==> src/rtl/micro_sequencer.sv <==
`default_nettype none
// ============================================================================
//  Module   : micro_sequencer
//  Purpose  : Generates the 8-bit microaddress for a combinational control
//             store. Each cycle it takes the current microword's sequencing
//             fields (micro_ad, count, bop), the instruction opcode, go_bar
//             and the ALU flags, and registers the next microaddress. A small
//             return-address stack lets opcodes share microcode subroutines.
//
//  Ports    : clk          - system clock, rising-edge active
//             rst          - synchronous active-high reset
//             micro_ad     - branch target {MICRO_AD_HIGH, MICRO_AD_LOW}
//             count        - increment microaddress when no branch is taken
//             bop          - branch operation code
//             opcode       - instruction opcode (used by bop 1111)
//             go_bar       - active-low GO, already synchronised
//             zero/carry/sign - ALU status flags, sampled at the edge
//             microaddress - registered address to the control store
//             op_fetch     - combinational, high when bop == 1111
//             stack_empty  - registered, stack pointer is zero
//             stack_full   - registered, stack pointer equals STACK_DEPTH
//             stack_err    - registered sticky overflow/underflow flag
//
//  Revision : 1.0  initial release
// ============================================================================
module micro_sequencer #(
    parameter int STACK_DEPTH = 4,
    parameter int SP_W        = 2
) (
    input  logic       clk,
    input  logic       rst,
    input  logic [7:0] micro_ad,
    input  logic       count,
    input  logic [3:0] bop,
    input  logic [3:0] opcode,
    input  logic       go_bar,
    input  logic       zero,
    input  logic       carry,
    input  logic       sign,
    output logic [7:0] microaddress,
    output logic       op_fetch,
    output logic       stack_empty,
    output logic       stack_full,
    output logic       stack_err
);

    // ------------------------------------------------------------------
    // Branch operation encodings
    // ------------------------------------------------------------------
    localparam logic [3:0] c_BOP_NEVER   = 4'b0000;
    localparam logic [3:0] c_BOP_ZERO    = 4'b0001;
    localparam logic [3:0] c_BOP_CARRY   = 4'b0010;
    localparam logic [3:0] c_BOP_SIGN    = 4'b0011;
    localparam logic [3:0] c_BOP_GO_HIGH = 4'b0100;
    localparam logic [3:0] c_BOP_NZERO   = 4'b0101;
    localparam logic [3:0] c_BOP_NEVER2  = 4'b0110;
    localparam logic [3:0] c_BOP_NCARRY  = 4'b0111;
    localparam logic [3:0] c_BOP_CALL    = 4'b1000;
    localparam logic [3:0] c_BOP_RETURN  = 4'b1001;
    localparam logic [3:0] c_BOP_ALWAYS  = 4'b1110;
    localparam logic [3:0] c_BOP_FETCH   = 4'b1111;

    // The pointer needs one extra bit so that "full" (sp == STACK_DEPTH)
    // is distinguishable from "empty" (sp == 0).
    localparam logic [SP_W:0]   c_SP_FULL  = (SP_W+1)'(STACK_DEPTH);
    localparam logic [SP_W:0]   c_SP_ONE   = (SP_W+1)'(1);
    localparam logic [SP_W-1:0] c_IDX_ONE  = SP_W'(1);

    // ------------------------------------------------------------------
    // State
    // ------------------------------------------------------------------
    logic [7:0]    r_ma;
    logic [SP_W:0] r_sp;
    logic          r_empty;
    logic          r_full;
    logic          r_err;
    logic [7:0]    r_stack [STACK_DEPTH];

    // ------------------------------------------------------------------
    // Combinational next-state
    // ------------------------------------------------------------------
    logic [7:0]      w_inc;
    logic            w_sp_is_full;
    logic            w_sp_is_empty;
    logic [SP_W-1:0] w_push_idx;
    logic [SP_W-1:0] w_pop_idx;
    logic            w_taken;
    logic [7:0]      w_target;
    logic            w_push;
    logic            w_pop;
    logic            w_err_set;
    logic [7:0]      w_next_ma;
    logic [SP_W:0]   w_next_sp;

    assign w_inc         = r_ma + 8'd1;
    assign w_sp_is_full  = (r_sp == c_SP_FULL);
    assign w_sp_is_empty = (r_sp == '0);

    // When not full the low bits of sp are the free slot. For a pop the
    // low bits minus one give the top entry; this also holds when sp is
    // exactly STACK_DEPTH because the low bits are then zero and wrap.
    assign w_push_idx = r_sp[SP_W-1:0];
    assign w_pop_idx  = r_sp[SP_W-1:0] - c_IDX_ONE;

    always_comb begin
        w_taken   = 1'b0;
        w_target  = micro_ad;
        w_push    = 1'b0;
        w_pop     = 1'b0;
        w_err_set = 1'b0;

        case (bop)
            c_BOP_NEVER,
            c_BOP_NEVER2:  w_taken = 1'b0;
            c_BOP_ZERO:    w_taken = zero;
            c_BOP_CARRY:   w_taken = carry;
            c_BOP_SIGN:    w_taken = sign;
            c_BOP_GO_HIGH: w_taken = go_bar;
            c_BOP_NZERO:   w_taken = ~zero;
            c_BOP_NCARRY:  w_taken = ~carry;
            c_BOP_CALL: begin
                // A call on a full stack degrades to count/hold.
                if (w_sp_is_full) begin
                    w_err_set = 1'b1;
                end else begin
                    w_push  = 1'b1;
                    w_taken = 1'b1;
                end
            end
            c_BOP_RETURN: begin
                // A return on an empty stack degrades to count/hold.
                if (w_sp_is_empty) begin
                    w_err_set = 1'b1;
                end else begin
                    w_pop    = 1'b1;
                    w_taken  = 1'b1;
                    w_target = r_stack[w_pop_idx];
                end
            end
            c_BOP_ALWAYS:  w_taken = 1'b1;
            c_BOP_FETCH: begin
                w_taken  = 1'b1;
                w_target = {opcode, micro_ad[3:0]};
            end
            default:       w_taken = 1'b0;   // reserved 1010..1101
        endcase

        if (w_taken) begin
            w_next_ma = w_target;
        end else if (count) begin
            w_next_ma = w_inc;
        end else begin
            w_next_ma = r_ma;
        end

        if (w_push) begin
            w_next_sp = r_sp + c_SP_ONE;
        end else if (w_pop) begin
            w_next_sp = r_sp - c_SP_ONE;
        end else begin
            w_next_sp = r_sp;
        end
    end

    // ------------------------------------------------------------------
    // Registers
    // ------------------------------------------------------------------
    always_ff @(posedge clk) begin
        if (rst) begin
            r_ma    <= 8'h00;
            r_sp    <= '0;
            r_empty <= 1'b1;
            r_full  <= 1'b0;
            r_err   <= 1'b0;
        end else begin
            r_ma    <= w_next_ma;
            r_sp    <= w_next_sp;
            r_empty <= (w_next_sp == '0);
            r_full  <= (w_next_sp == c_SP_FULL);
            if (w_err_set) begin
                r_err <= 1'b1;
            end
        end
    end

    // Stack storage carries no reset; entries above sp are never read.
    always_ff @(posedge clk) begin
        if (!rst && w_push) begin
            r_stack[w_push_idx] <= w_inc;
        end
    end

    // ------------------------------------------------------------------
    // Outputs
    // ------------------------------------------------------------------
    assign microaddress = r_ma;
    assign op_fetch     = (bop == c_BOP_FETCH);
    assign stack_empty  = r_empty;
    assign stack_full   = r_full;
    assign stack_err    = r_err;

endmodule
`default_nettype wire

==> config.mk <==
export PLATFORM = asap7
export DESIGN_NAME = micro_sequencer
export DESIGN_NICKNAME = d
export VERILOG_FILES = /design/src/rtl/micro_sequencer.sv
export SDC_FILE = /design/constraint.sdc
export NUM_CORES = 1
export LEC_CHECK = 0
export BUFFER_PORTS_ARGS = -buffer_cell BUFx2_ASAP7_75t_R
export CAP_MARGIN = 5
export CORE_AREA = 1 1 9.5 9.7
export CORNER = WC
export CTS_BUF_LIST = BUFx4_ASAP7_75t_R BUFx8_ASAP7_75t_R
export CTS_CLUSTER_SIZE = 16
export DETAILED_ROUTE_END_ITERATION = 7
export DIE_AREA = 0 0 10.5 10.7
export PLACE_DENSITY = 0.84
export SETUP_SLACK_MARGIN = 30.0
export SLEW_MARGIN = 15
export SYNTH_ARGS = -nofsm -noshare
export SYNTH_HDL_FRONTEND = slang
export SYNTH_SLANG_ARGS = --single-unit
==> constraint.sdc <==
# times in ps, capacitances in fF
create_clock -name clk -period 470 [get_ports clk]
set_input_delay 23.5 -clock clk [delete_from_list [all_inputs] [get_ports clk]]
set_output_delay 23.5 -clock clk [all_outputs]
set_load 3 [all_outputs]
==> metrics, run 1 <==
fraction of the mapped netlist area in adder cells 0%; final routed DRC violation total 0; Core ar. 70.5 um^2; signed area change from the synthesized netlist to the final layout 11.0%; final cell count without fillers just over 400; CTS root buffer BUFx4_ASAP7_75t_R; final net count about 380; HPWL after detailed placement 539 um; async set or reset register ratio after synthesis 0%; final weighted congestion in routability-driven placement between 0.5 and 0.6; Worst Path Class, Setup register to register; simple-gate share of the synthesized area about a quarter; overall die width around 11 um; top post-synthesis cells by area DFFHQNx1_ASAP7_75t_R 35%, NAND2x1_ASAP7_75t_R 10%, OA211x2_ASAP7_75t_R 8.5%; result of the run finished clean; via density per instance roughly 6.7; critical-path cell with the highest stage delay DFFHQNx1_ASAP7_75t_R; main flop type after synthesis DFFHQNx1_ASAP7_75t_R; number of failing setup endpoints in the final timing report 0; synthesized-area fraction occupied by xor and xnor cells roughly 3.8%; startpoint kind of the worst setup timing path register; Final Hold Fails 0; number of sinks handled by clock tree synthesis 46; worst rel slew slack between 30% and 40%; P_int approximately 0.00015 W; count of boundary I/O pins 35; endpoint type of the worst setup path register; max-slew violation total from the final report 0; Compound-Gate Fraction of Synth Area approximately 28%; Hold Slack 3.27 ps; ratio of total power to cell area approximately 5000 nW/um^2; detail-routed net length per standard cell roughly 1.7 um; Worst path top cell family by delay simple AND/OR/NAND/NOR gates; leading area contributor after synthesis DFFHQNx1_ASAP7_75t_R; effective utilization at floorplan ~55%; GRT Residual Overflow 0; flip-flop and latch count after synthesis 46; Netlist Area Pre-Place 38.6 um^2; number of DRC markers after the initial detailed-route iteration 99; ratio of cells with drive above 1 in the final layout between 40% and 50%; number of global-route vias before repair about 2600; NetSw 0.0000637 W; combinational share of power around a quarter; maximum clock path buffer count 2; required time of the critical path 533 ps; Total Neg Setup Slack 0 ps; crit path DAT between 400 and 500 ps; Filler Cells Inserted between 300 and 400; leading cell types by count after synthesis 46 x DFFHQNx1_ASAP7_75t_R, 44 x NAND2x1_ASAP7_75t_R, 36 x INVx1_ASAP7_75t_R, 31 x OA21x2_ASAP7_75t_R, 28 x OA211x2_ASAP7_75t_R; worst setup path startpoint microaddress[1]; Peak Freq 2350 MHz; placed cell count 405; CTS tree done; switching portion of total power 29.4%; static power due to leakage 538 nW; Slew @ Worst Pin 221 ps; number of antenna repair diodes 0; total die area about 110 um^2; first drt pass iteration count 4; total routed wirelength around 720 um; antenna viol nets, final 0; combinational family with the most area after synthesis compound AO/OA/AOI/OAI gates; clock-pin slew on the worst setup and hold paths ~42 ps; clock latency reported for the late side of the worst-skew pair between 80 and 90 ps; crit-path max cell delay ~100 ps; area post-placement 41.8 um^2; count of maximum capacitance violations 0; largest driver fanout on the critical path 4; Max Clock Skew ~5.5 ps; final period utilization 90.4%; number of placement rows 31; Worst IR Drop VDD around 1800 uV; cell chain of the critical path OR5x1 -> OR3x1 -> OR2x2 -> XNOR2x1 -> OR4x1 -> OAI21x1; part of the Yosys area used for sequential elements 34.7%; R2R Path Start microaddress[1]; launch instance of the worst min-delay path micro_ad[7]; H-tree Lvls 2; height of the chip 10.7 um; via count 2796; Post-Synthesis Cells around 320; total clock buffers created by CTS 5; sequential fraction of design power between 50% and 60%; cell with the most instances after synthesis DFFHQNx1_ASAP7_75t_R; shortest clock period the worst path allows after layout about 420 ps; count of yosys warnings during synthesis 1; mean area per synthesized cell 0.120 um^2; post-synth net total ~350; post-synth cell types 27; largest net degree at the start of global routing between 40 and 50; reg-to-reg setup timing slack between 40 and 50 ps; share of the synthesized area in the top cell type a little over a third; IO buf count 34; unrepaired setup endpoints after global routing no; Post-Layout Inst Area approximately 43 um^2; clock group share of total power a little under a quarter; CP bufs+invs 0; wire length of the first global-routing pass 1190 um; GRT Total Usage around 8.2%; min-delay worst type input pin to register
cells in the final DEF (no fill, tap or decap), types with 3 or more instances in the layout:
| cell type | count |
|---|---|
| NOR2x1_ASAP7_75t_R | 14 |
| XOR2x2_ASAP7_75t_R | 3 |
| OAI21x1_ASAP7_75t_R | 6 |
| AND2x2_ASAP7_75t_R | 8 |
| OR3x1_ASAP7_75t_R | 11 |
| OA21x2_ASAP7_75t_R | 31 |
| OR2x2_ASAP7_75t_R | 7 |
| AND4x1_ASAP7_75t_R | 3 |
| BUFx4_ASAP7_75t_R | 5 |
| OA211x2_ASAP7_75t_R | 28 |
| AO21x1_ASAP7_75t_R | 27 |
| INVx1_ASAP7_75t_R | 36 |
| NAND2x1_ASAP7_75t_R | 44 |
| BUFx2_ASAP7_75t_R | 49 |
| AO221x1_ASAP7_75t_R | 4 |
| AOI21x1_ASAP7_75t_R | 3 |
| XNOR2x2_ASAP7_75t_R | 4 |
| OR4x1_ASAP7_75t_R | 7 |
| DFFHQNx1_ASAP7_75t_R | 45 |
| AND3x1_ASAP7_75t_R | 5 |
flip-flops by register name, summed over array words and instances, names as in the netlist:
name,flops
r_stack,32
stack_err,1
microaddress,8
stack_empty,1
stack_full,1
r_sp,3
cells by family after synthesis:
| family | count (synthesis) |
|---|---|
| DFF | 46 |
| buffers and inverters | 63 |
| xor gates and xnor gates | 9 |
| AOI/OAI and AO/OA | 101 |
| and+or+nand+nor | 103 |
power by group through the flow:
stage / clock network (W) / registers (W) / logic [W]
global placement: 0 / 0.000119 / 0.0000510
CTS: 0.0000494 / 0.000115 / 0.0000519
global route: 0.0000518 / 0.000116 / 0.0000552
floorplan: 0 / 0.000117 / 0.0000444
detailed placement: 0 / 0.000119 / 0.0000514
finish: 0.0000492 / 0.000115 / 0.0000523
layout make-up:
class	instances	area, um^2	share of cell area, %
well taps	62	1.81	4.22
inverters	36	1.57	3.67
repair buffers	50	3.75	8.74
flip-flops and latches	46	13.4	31.3
clock buffers	5	0.510	1.19
multi-input cells	213	21.6	50.3
clock inverters	3	0.248	0.578
layer usage:
layer	global-route usage [%]	part of all wire [%]	routed length, um
M2	18.3	38	277
M3	16.7	49	352
M4	2.45	9.0	65
M5	2.45	3.5	25
M6	0	0	0
M7	0	0	0
metrics by stage:
stage	util (%)	power, W	worst slack (ps)
floorplan	-	0.000162	36.2
global placement	59.3	0.000170	42.2
detailed placement	59.3	0.000170	38.8
CTS	60.6	0.000216	33.9
global route	60.8	0.000223	32.4
finish	60.8	0.000216	45.2
final timing paths:
path                      to  cells after the start
min reg2reg    r_stack[3][3]                      2
max reg2reg  microaddress[7]                      6
min          microaddress[7]                      4
max          microaddress[7]                      6
worst reg2reg max path, stage by stage (launching register included):
cell	delay [ps]
DFFHQNx1_ASAP7_75t_R	104
OR5x1_ASAP7_75t_R	85
OR3x1_ASAP7_75t_R	58
OR2x2_ASAP7_75t_R	46
XNOR2x1_ASAP7_75t_R	32
OR4x1_ASAP7_75t_R	64
OAI21x1_ASAP7_75t_R	15
timing repair:
action                     4_1_cts  5_1_grt
setup buffers                    0        0
hold buffers                     2        0
setup endpoints to repair        0        4
gates resized for setup          0        3
hold endpoints to repair         3        0
(Power assumes the default switching activity.)
==> run 2, diff against run 1 <==
ABC_AREA = 1   (was unset)
CORE_AREA = 1 1 9.6 9.8   (was 1 1 9.5 9.7)
DIE_AREA = 0 0 10.6 10.8   (was 0 0 10.5 10.7)
==> metrics, run 2 <==
result of the run finished clean; final net count around 400; crit path DAT between 400 and 500 ps; min-delay worst type input pin to register; reg-to-reg endpoint microaddress[7]; Hold Slack 2.48 ps; startpoint kind of the worst setup timing path register; switching portion of total power between 30% and 40%; ratio of cells with drive above 1 in the final layout between 20% and 30%; GRT Total Usage between 7 and 8%; final cell count without fillers 440; first drt pass iteration count 3; number of global-route vias before repair approximately 2700; via density per instance 6.07; Post-Synthesis Cells around 330; number of placement rows 32; final period utilization 90.8%; Worst IR Drop VDD between 1000 and 1500 uV; signed area change from the synthesized netlist to the final layout 14.1%; wire length of the first global-routing pass ~1200 um; launch instance of the worst min-delay path count; total routed wirelength between 600 and 700 um; Total Neg Setup Slack 0 ps; Core ar. about 74 um^2; count of yosys warnings during synthesis 1; largest driver fanout on the critical path 6; max-slew violation total from the final report 0; top post-synthesis cells by area DFFHQNx1_ASAP7_75t_R 34%, NOR2x1_ASAP7_75t_R 13%, NAND2x1_ASAP7_75t_R 8.7%; final routed DRC violation total 0; Post-Layout Inst Area approximately 45 um^2; GRT Residual Overflow 0; detail-routed net length per standard cell ~1.6 um; worst hold path cell count 4; share of the synthesized area in the top cell type between 30 and 40%; mean area per synthesized cell ~0.12 um^2; number of DRC markers after the initial detailed-route iteration 23; total die area around 110 um^2; count of maximum capacitance violations 0; antenna viol nets, final 0; height of the chip around 11 um; via count 2669; leading cell types by count after synthesis 59 x NOR2x1_ASAP7_75t_R, 50 x INVx1_ASAP7_75t_R, 46 x DFFHQNx1_ASAP7_75t_R, 39 x NAND2x1_ASAP7_75t_R, 30 x AO21x1_ASAP7_75t_R; IO buf count 34; number of sinks handled by clock tree synthesis 46; static power due to leakage approximately 530 nW; count of boundary I/O pins 35; largest net degree at the start of global routing 16; Peak Freq roughly 2300 MHz; combinational share of power about a quarter; sequential fraction of design power between 50% and 60%; placed cell count ~430; CTS root buffer BUFx4_ASAP7_75t_R; reg-to-reg setup timing slack between 40 and 50 ps; unrepaired setup endpoints after global routing no; leading area contributor after synthesis DFFHQNx1_ASAP7_75t_R; P_int between 0.0001 and 0.00015 W; total clock buffers created by CTS 5; number of antenna repair diodes 0; Slew @ Worst Pin approximately 120 ps; clock-pin slew on the worst setup and hold paths 39 ps; main flop type after synthesis DFFHQNx1_ASAP7_75t_R; maximum clock path buffer count 2; flip-flop and latch count after synthesis between 40 and 50; worst rel slew slack about three fifths; clock latency reported for the late side of the worst-skew pair 82 ps; commonest cells after routing, fill and taps aside 59 x NOR2x1_ASAP7_75t_R, 50 x INVx1_ASAP7_75t_R, 49 x BUFx2_ASAP7_75t_R, 46 x DFFHQNx1_ASAP7_75t_R, 38 x NAND2x1_ASAP7_75t_R; cell depth of the worst flop-to-flop path 10; HPWL after detailed placement 548 um; post-synth net total 351; Filler Cells Inserted slightly below 400; overall die width roughly 11 um; endpoint type of the worst setup path register; worst hold endpoint microaddress[5]; number of failing setup endpoints in the final timing report 0; final weighted congestion in routability-driven placement 0.534; number of flip-flops under the largest register name 32; H-tree Lvls 2; area post-placement roughly 44 um^2; NetSw about 0.000063 W; post-synth cell types 25; cell with the most instances after synthesis NOR2x1_ASAP7_75t_R; Worst Path Class, Setup register to register; CTS tree done; Largest Register r_stack; Netlist Area Pre-Place between 30 and 40 um^2; Final Hold Fails 0; required time of the critical path ~530 ps; clock group share of total power between 20 and 25%; shortest clock period the worst path allows after layout approximately 430 ps; async set or reset register ratio after synthesis 0%; Max Clock Skew between 4 and 5 ps; part of the Yosys area used for sequential elements approximately a third; ratio of total power to cell area about 4700 nW/um^2; effective utilization at floorplan between 50% and 60%; R2R Path Start r_sp[1]; commonest non-fill, non-tap cell in the layout NOR2x1_ASAP7_75t_R
[run 2: power groups by stage]
stage	combinational (W)	clock [W]	sequential, W
2_1_floorplan	0.0000400	0	0.000115
4_1_cts	0.0000492	0.0000477	0.000113
3_3_place_gp	0.0000480	0	0.000116
5_1_grt	0.0000520	0.0000499	0.000113
6_report	0.0000493	0.0000472	0.000113
3_5_place_dp	0.0000488	0	0.000116
[run 2: final cells by class]
class | count | area, um^2 | share of cell area [%]
inverters | 51 | 2.25 | 5.00
clock inverters | 1 | 0.0875 | 0.195
repair buffers | 52 | 3.83 | 8.55
well taps | 64 | 1.87 | 4.16
flip-flops and latches | 46 | 13.4 | 29.9
clock buffers | 6 | 0.612 | 1.36
multi-input cells | 220 | 22.8 | 50.8
[run 2: logic make-up after synthesis]
group,after synthesis,share of synthesized area [%]
simple gates,129,31.2
compound gates,83,23.4
buf+inv,62,8.05
flops,46,34.1
xor+xnor,8,3.26
[run 2: worst max-delay path by stage]
stage / from / endpoint / slack (ps) / depth (start not counted)
global route: r_sp[0] / r_stack[2][7] / 27 / 7
CTS: r_sp[1] / microaddress[5] / 35 / 9
floorplan: r_sp[1] / microaddress[4] / 27 / 9
detailed placement: r_sp[1] / stack_full / 20 / 10
finish: r_sp[1] / microaddress[7] / 43 / 10
global placement: r_sp[1] / stack_full / 26 / 10
[run 2: metal layers]
| metal | global-route usage, % | wire length (um) | vias to the layer above |
|---|---|---|---|
| M4 | 1.71 | 52 | 33 |
| M7 | 0 | 0 | - |
| M6 | 0 | 0 | 0 |
| M1 | - | - | 1130 |
| M3 | 17.3 | 353 | 108 |
| M5 | 2.60 | 26 | 0 |
| M2 | 16.9 | 266 | 1398 |
[run 2: repair_timing]
| action | in CTS | in global routing |
|---|---|---|
| setup buffers | 3 | 3 |
| pin swaps | 0 | 2 |
| hold buffers | 1 | 0 |
| endpoints found under the hold margin | 8 | 0 |
| gates resized for setup | 0 | 1 |
| endpoints found under the setup margin | 9 | 9 |
[run 2: stage by stage]
stage	power, W	worst slack (ps)	utilization [%]
floorplan	0.000156	26.9	-
global placement	0.000164	26.5	59.1
detailed placement	0.000165	19.7	59.1
CTS	0.000210	35.5	60.5
global route	0.000215	26.9	60.9
finish	0.000209	43.1	60.9
[run 2: critical path, cell delays in order (launching register included)]
cell and delay, ps:
DFFHQNx1_ASAP7_75t_R 109, BUFx2_ASAP7_75t_R 43, BUFx2_ASAP7_75t_R 31, NAND2x1_ASAP7_75t_R 18, INVx1_ASAP7_75t_R 54, AOI22x1_ASAP7_75t_R 33
AOI21x1_ASAP7_75t_R 26, NOR2x1_ASAP7_75t_R 25, NOR2x1_ASAP7_75t_R 24, AOI21x1_ASAP7_75t_R 21, AOI21x1_ASAP7_75t_R 19
==> run 3, diff against run 2 <==
CTS_BUF_LIST = unset   (was BUFx4_ASAP7_75t_R BUFx8_ASAP7_75t_R)
==> metrics, run 3 (synthesis gave the netlist of run 2 again) <==
result of the run finished clean; number of antenna repair diodes 0; startpoint kind of the worst setup timing path register; overall die width 10.6 um; static power due to leakage around 540 nW; final weighted congestion in routability-driven placement approximately 0.53; overall power consumption 0.000217 W; min-delay worst type input pin to register; number of global-route vias before repair roughly 2700; maximum clock path buffer count 2; Slew @ Worst Pin 125 ps; ratio of cells with drive above 1 in the final layout 25.4%; clock latency reported for the late side of the worst-skew pair ~84 ps; via count roughly 2700; Peak Freq 2350 MHz; Max Clock Skew a little over 9 ps; count of boundary I/O pins 35; via density per instance roughly 6.2; Largest Register r_stack; effective utilization at floorplan around 53%; Final Hold Fails 0; endpoint type of the worst setup path register; GRT Total Usage ~8%; total die area around 110 um^2; Worst IR Drop VDD 1520 uV; number of failing setup endpoints in the final timing report 0; total routed wirelength just under 700 um; final period utilization roughly 91%; wire length of the first global-routing pass 1160 um; number of DRC markers after the initial detailed-route iteration 33; Filler Cells Inserted roughly 390; worst hold path cell count 3; number of sinks handled by clock tree synthesis 46; worst rel slew slack 60.8%; cell depth of the worst flop-to-flop path 10; CTS tree done; CTS root buffer BUFx2_ASAP7_75t_R; height of the chip 10.8 um; antenna viol nets, final 0; signed area change from the synthesized netlist to the final layout 14.9%; Total Neg Setup Slack 0 ps; commonest non-fill, non-tap cell in the layout NOR2x1_ASAP7_75t_R; final net count about 400; count of maximum capacitance violations 0; number of flip-flops under the largest register name 32; H-tree Lvls 2; final routed DRC violation total 0; HPWL after detailed placement approximately 550 um; placed cell count approximately 430; GRT Residual Overflow 0; clock-pin slew on the worst setup and hold paths roughly 64 ps; required time of the critical path 539 ps; detail-routed net length per standard cell about 1.6 um; shortest clock period the worst path allows after layout 426 ps; number of placement rows 32; largest driver fanout on the critical path 5; crit path DAT ~500 ps; final cell count without fillers roughly 440; ratio of total power to cell area 4810 nW/um^2; Core ar. around 74 um^2; unrepaired setup endpoints after global routing yes; first drt pass iteration count 2; IO buf count 34; storage element area 13.4 um^2; combined area of the multi-input logic cells 22.8 um^2; total clock buffers created by CTS 5; commonest cells after routing, fill and taps aside 59 x NOR2x1_ASAP7_75t_R, 57 x BUFx2_ASAP7_75t_R, 49 x INVx1_ASAP7_75t_R, 46 x DFFHQNx1_ASAP7_75t_R, 38 x NAND2x1_ASAP7_75t_R; Worst Path Class, Setup register to register; max-slew violation total from the final report 0; largest net degree at the start of global routing 16
-- run 3: cell types whose count changed in the layout (fill, tap and decap cells not counted), sizes merged --
cell  before  now
BUF       58   61
INV       52   51
-- run 3: worst max-delay path, stage by stage (launching register included) --
cell and delay, ps:
DFFHQNx1_ASAP7_75t_R 114, NAND2x2_ASAP7_75t_R 43, NOR2x2_ASAP7_75t_R 33, NOR2x2_ASAP7_75t_R 26, BUFx2_ASAP7_75t_R 50, NOR2x1_ASAP7_75t_R 27
NOR2x1_ASAP7_75t_R 19, OA21x2_ASAP7_75t_R 38, NAND2x1_ASAP7_75t_R 19, INVx1_ASAP7_75t_R 14, AND2x2_ASAP7_75t_R 28
-- run 3: path summary, 6_finish.rpt --
check,start,endpoint,slack [ps]
hold reg to reg,r_stack[2][4],r_stack[2][4],80
setup reg to reg,r_sp[1],stack_full,44
hold / removal,rst,microaddress[4],11
setup / recovery,r_sp[1],stack_full,44
-- run 3: timing repair --
action                                  4_1_cts  5_1_grt
resized for setup                             0        2
pin swaps                                     3        2
endpoints found under the hold margin         9        1
hold buffers                                  4        1
endpoints found under the setup margin       16       13
setup buffers                                 4        0
-- run 3: cell type report --
class                      instances  area share (%)
tap                               64            4.13
multi-input combinational        220            50.5
timing repair buffer              54            8.81
clock buffer                       7            1.94
inverter                          51            5.00
sequential                        46            29.7
-- run 3: through the flow --
| stage | area, um^2 | setup slack [ps] | util (%) | hold slack (ps) |
|---|---|---|---|---|
| 6_report | 45.2 | 44.4 | 61.3 | 11.2 |
| 5_1_grt | 45.2 | 29.3 | 61.3 | 9.89 |
| 4_1_cts | 45.1 | 38.9 | 61.1 | 1.39 |
| 3_5_place_dp | 43.6 | 19.7 | 59.1 | 81.2 |
| 3_3_place_gp | 43.6 | 26.5 | 59.1 | 80.2 |
| 2_1_floorplan | 39.3 | 26.9 | - | 38.3 |
-- run 3: routing by layer --
layer	up-vias	global-route usage, %	wire length, um
M7	-	0	0
M6	0	0	0
M5	0	2.60	25
M4	30	1.89	59
M3	147	17.1	348
M2	1431	17.1	263
M1	1134	-	-
-- run 3: where the power goes --
group	internal [W]	leakage (nW)	total, W	switching [W]
combinational	0.0000218	383	0.0000497	0.0000275
sequential	0.000105	142	0.000113	0.00000715
clock	0.0000268	15.6	0.0000552	0.0000283
total	0.000154	540	0.000217	0.0000630
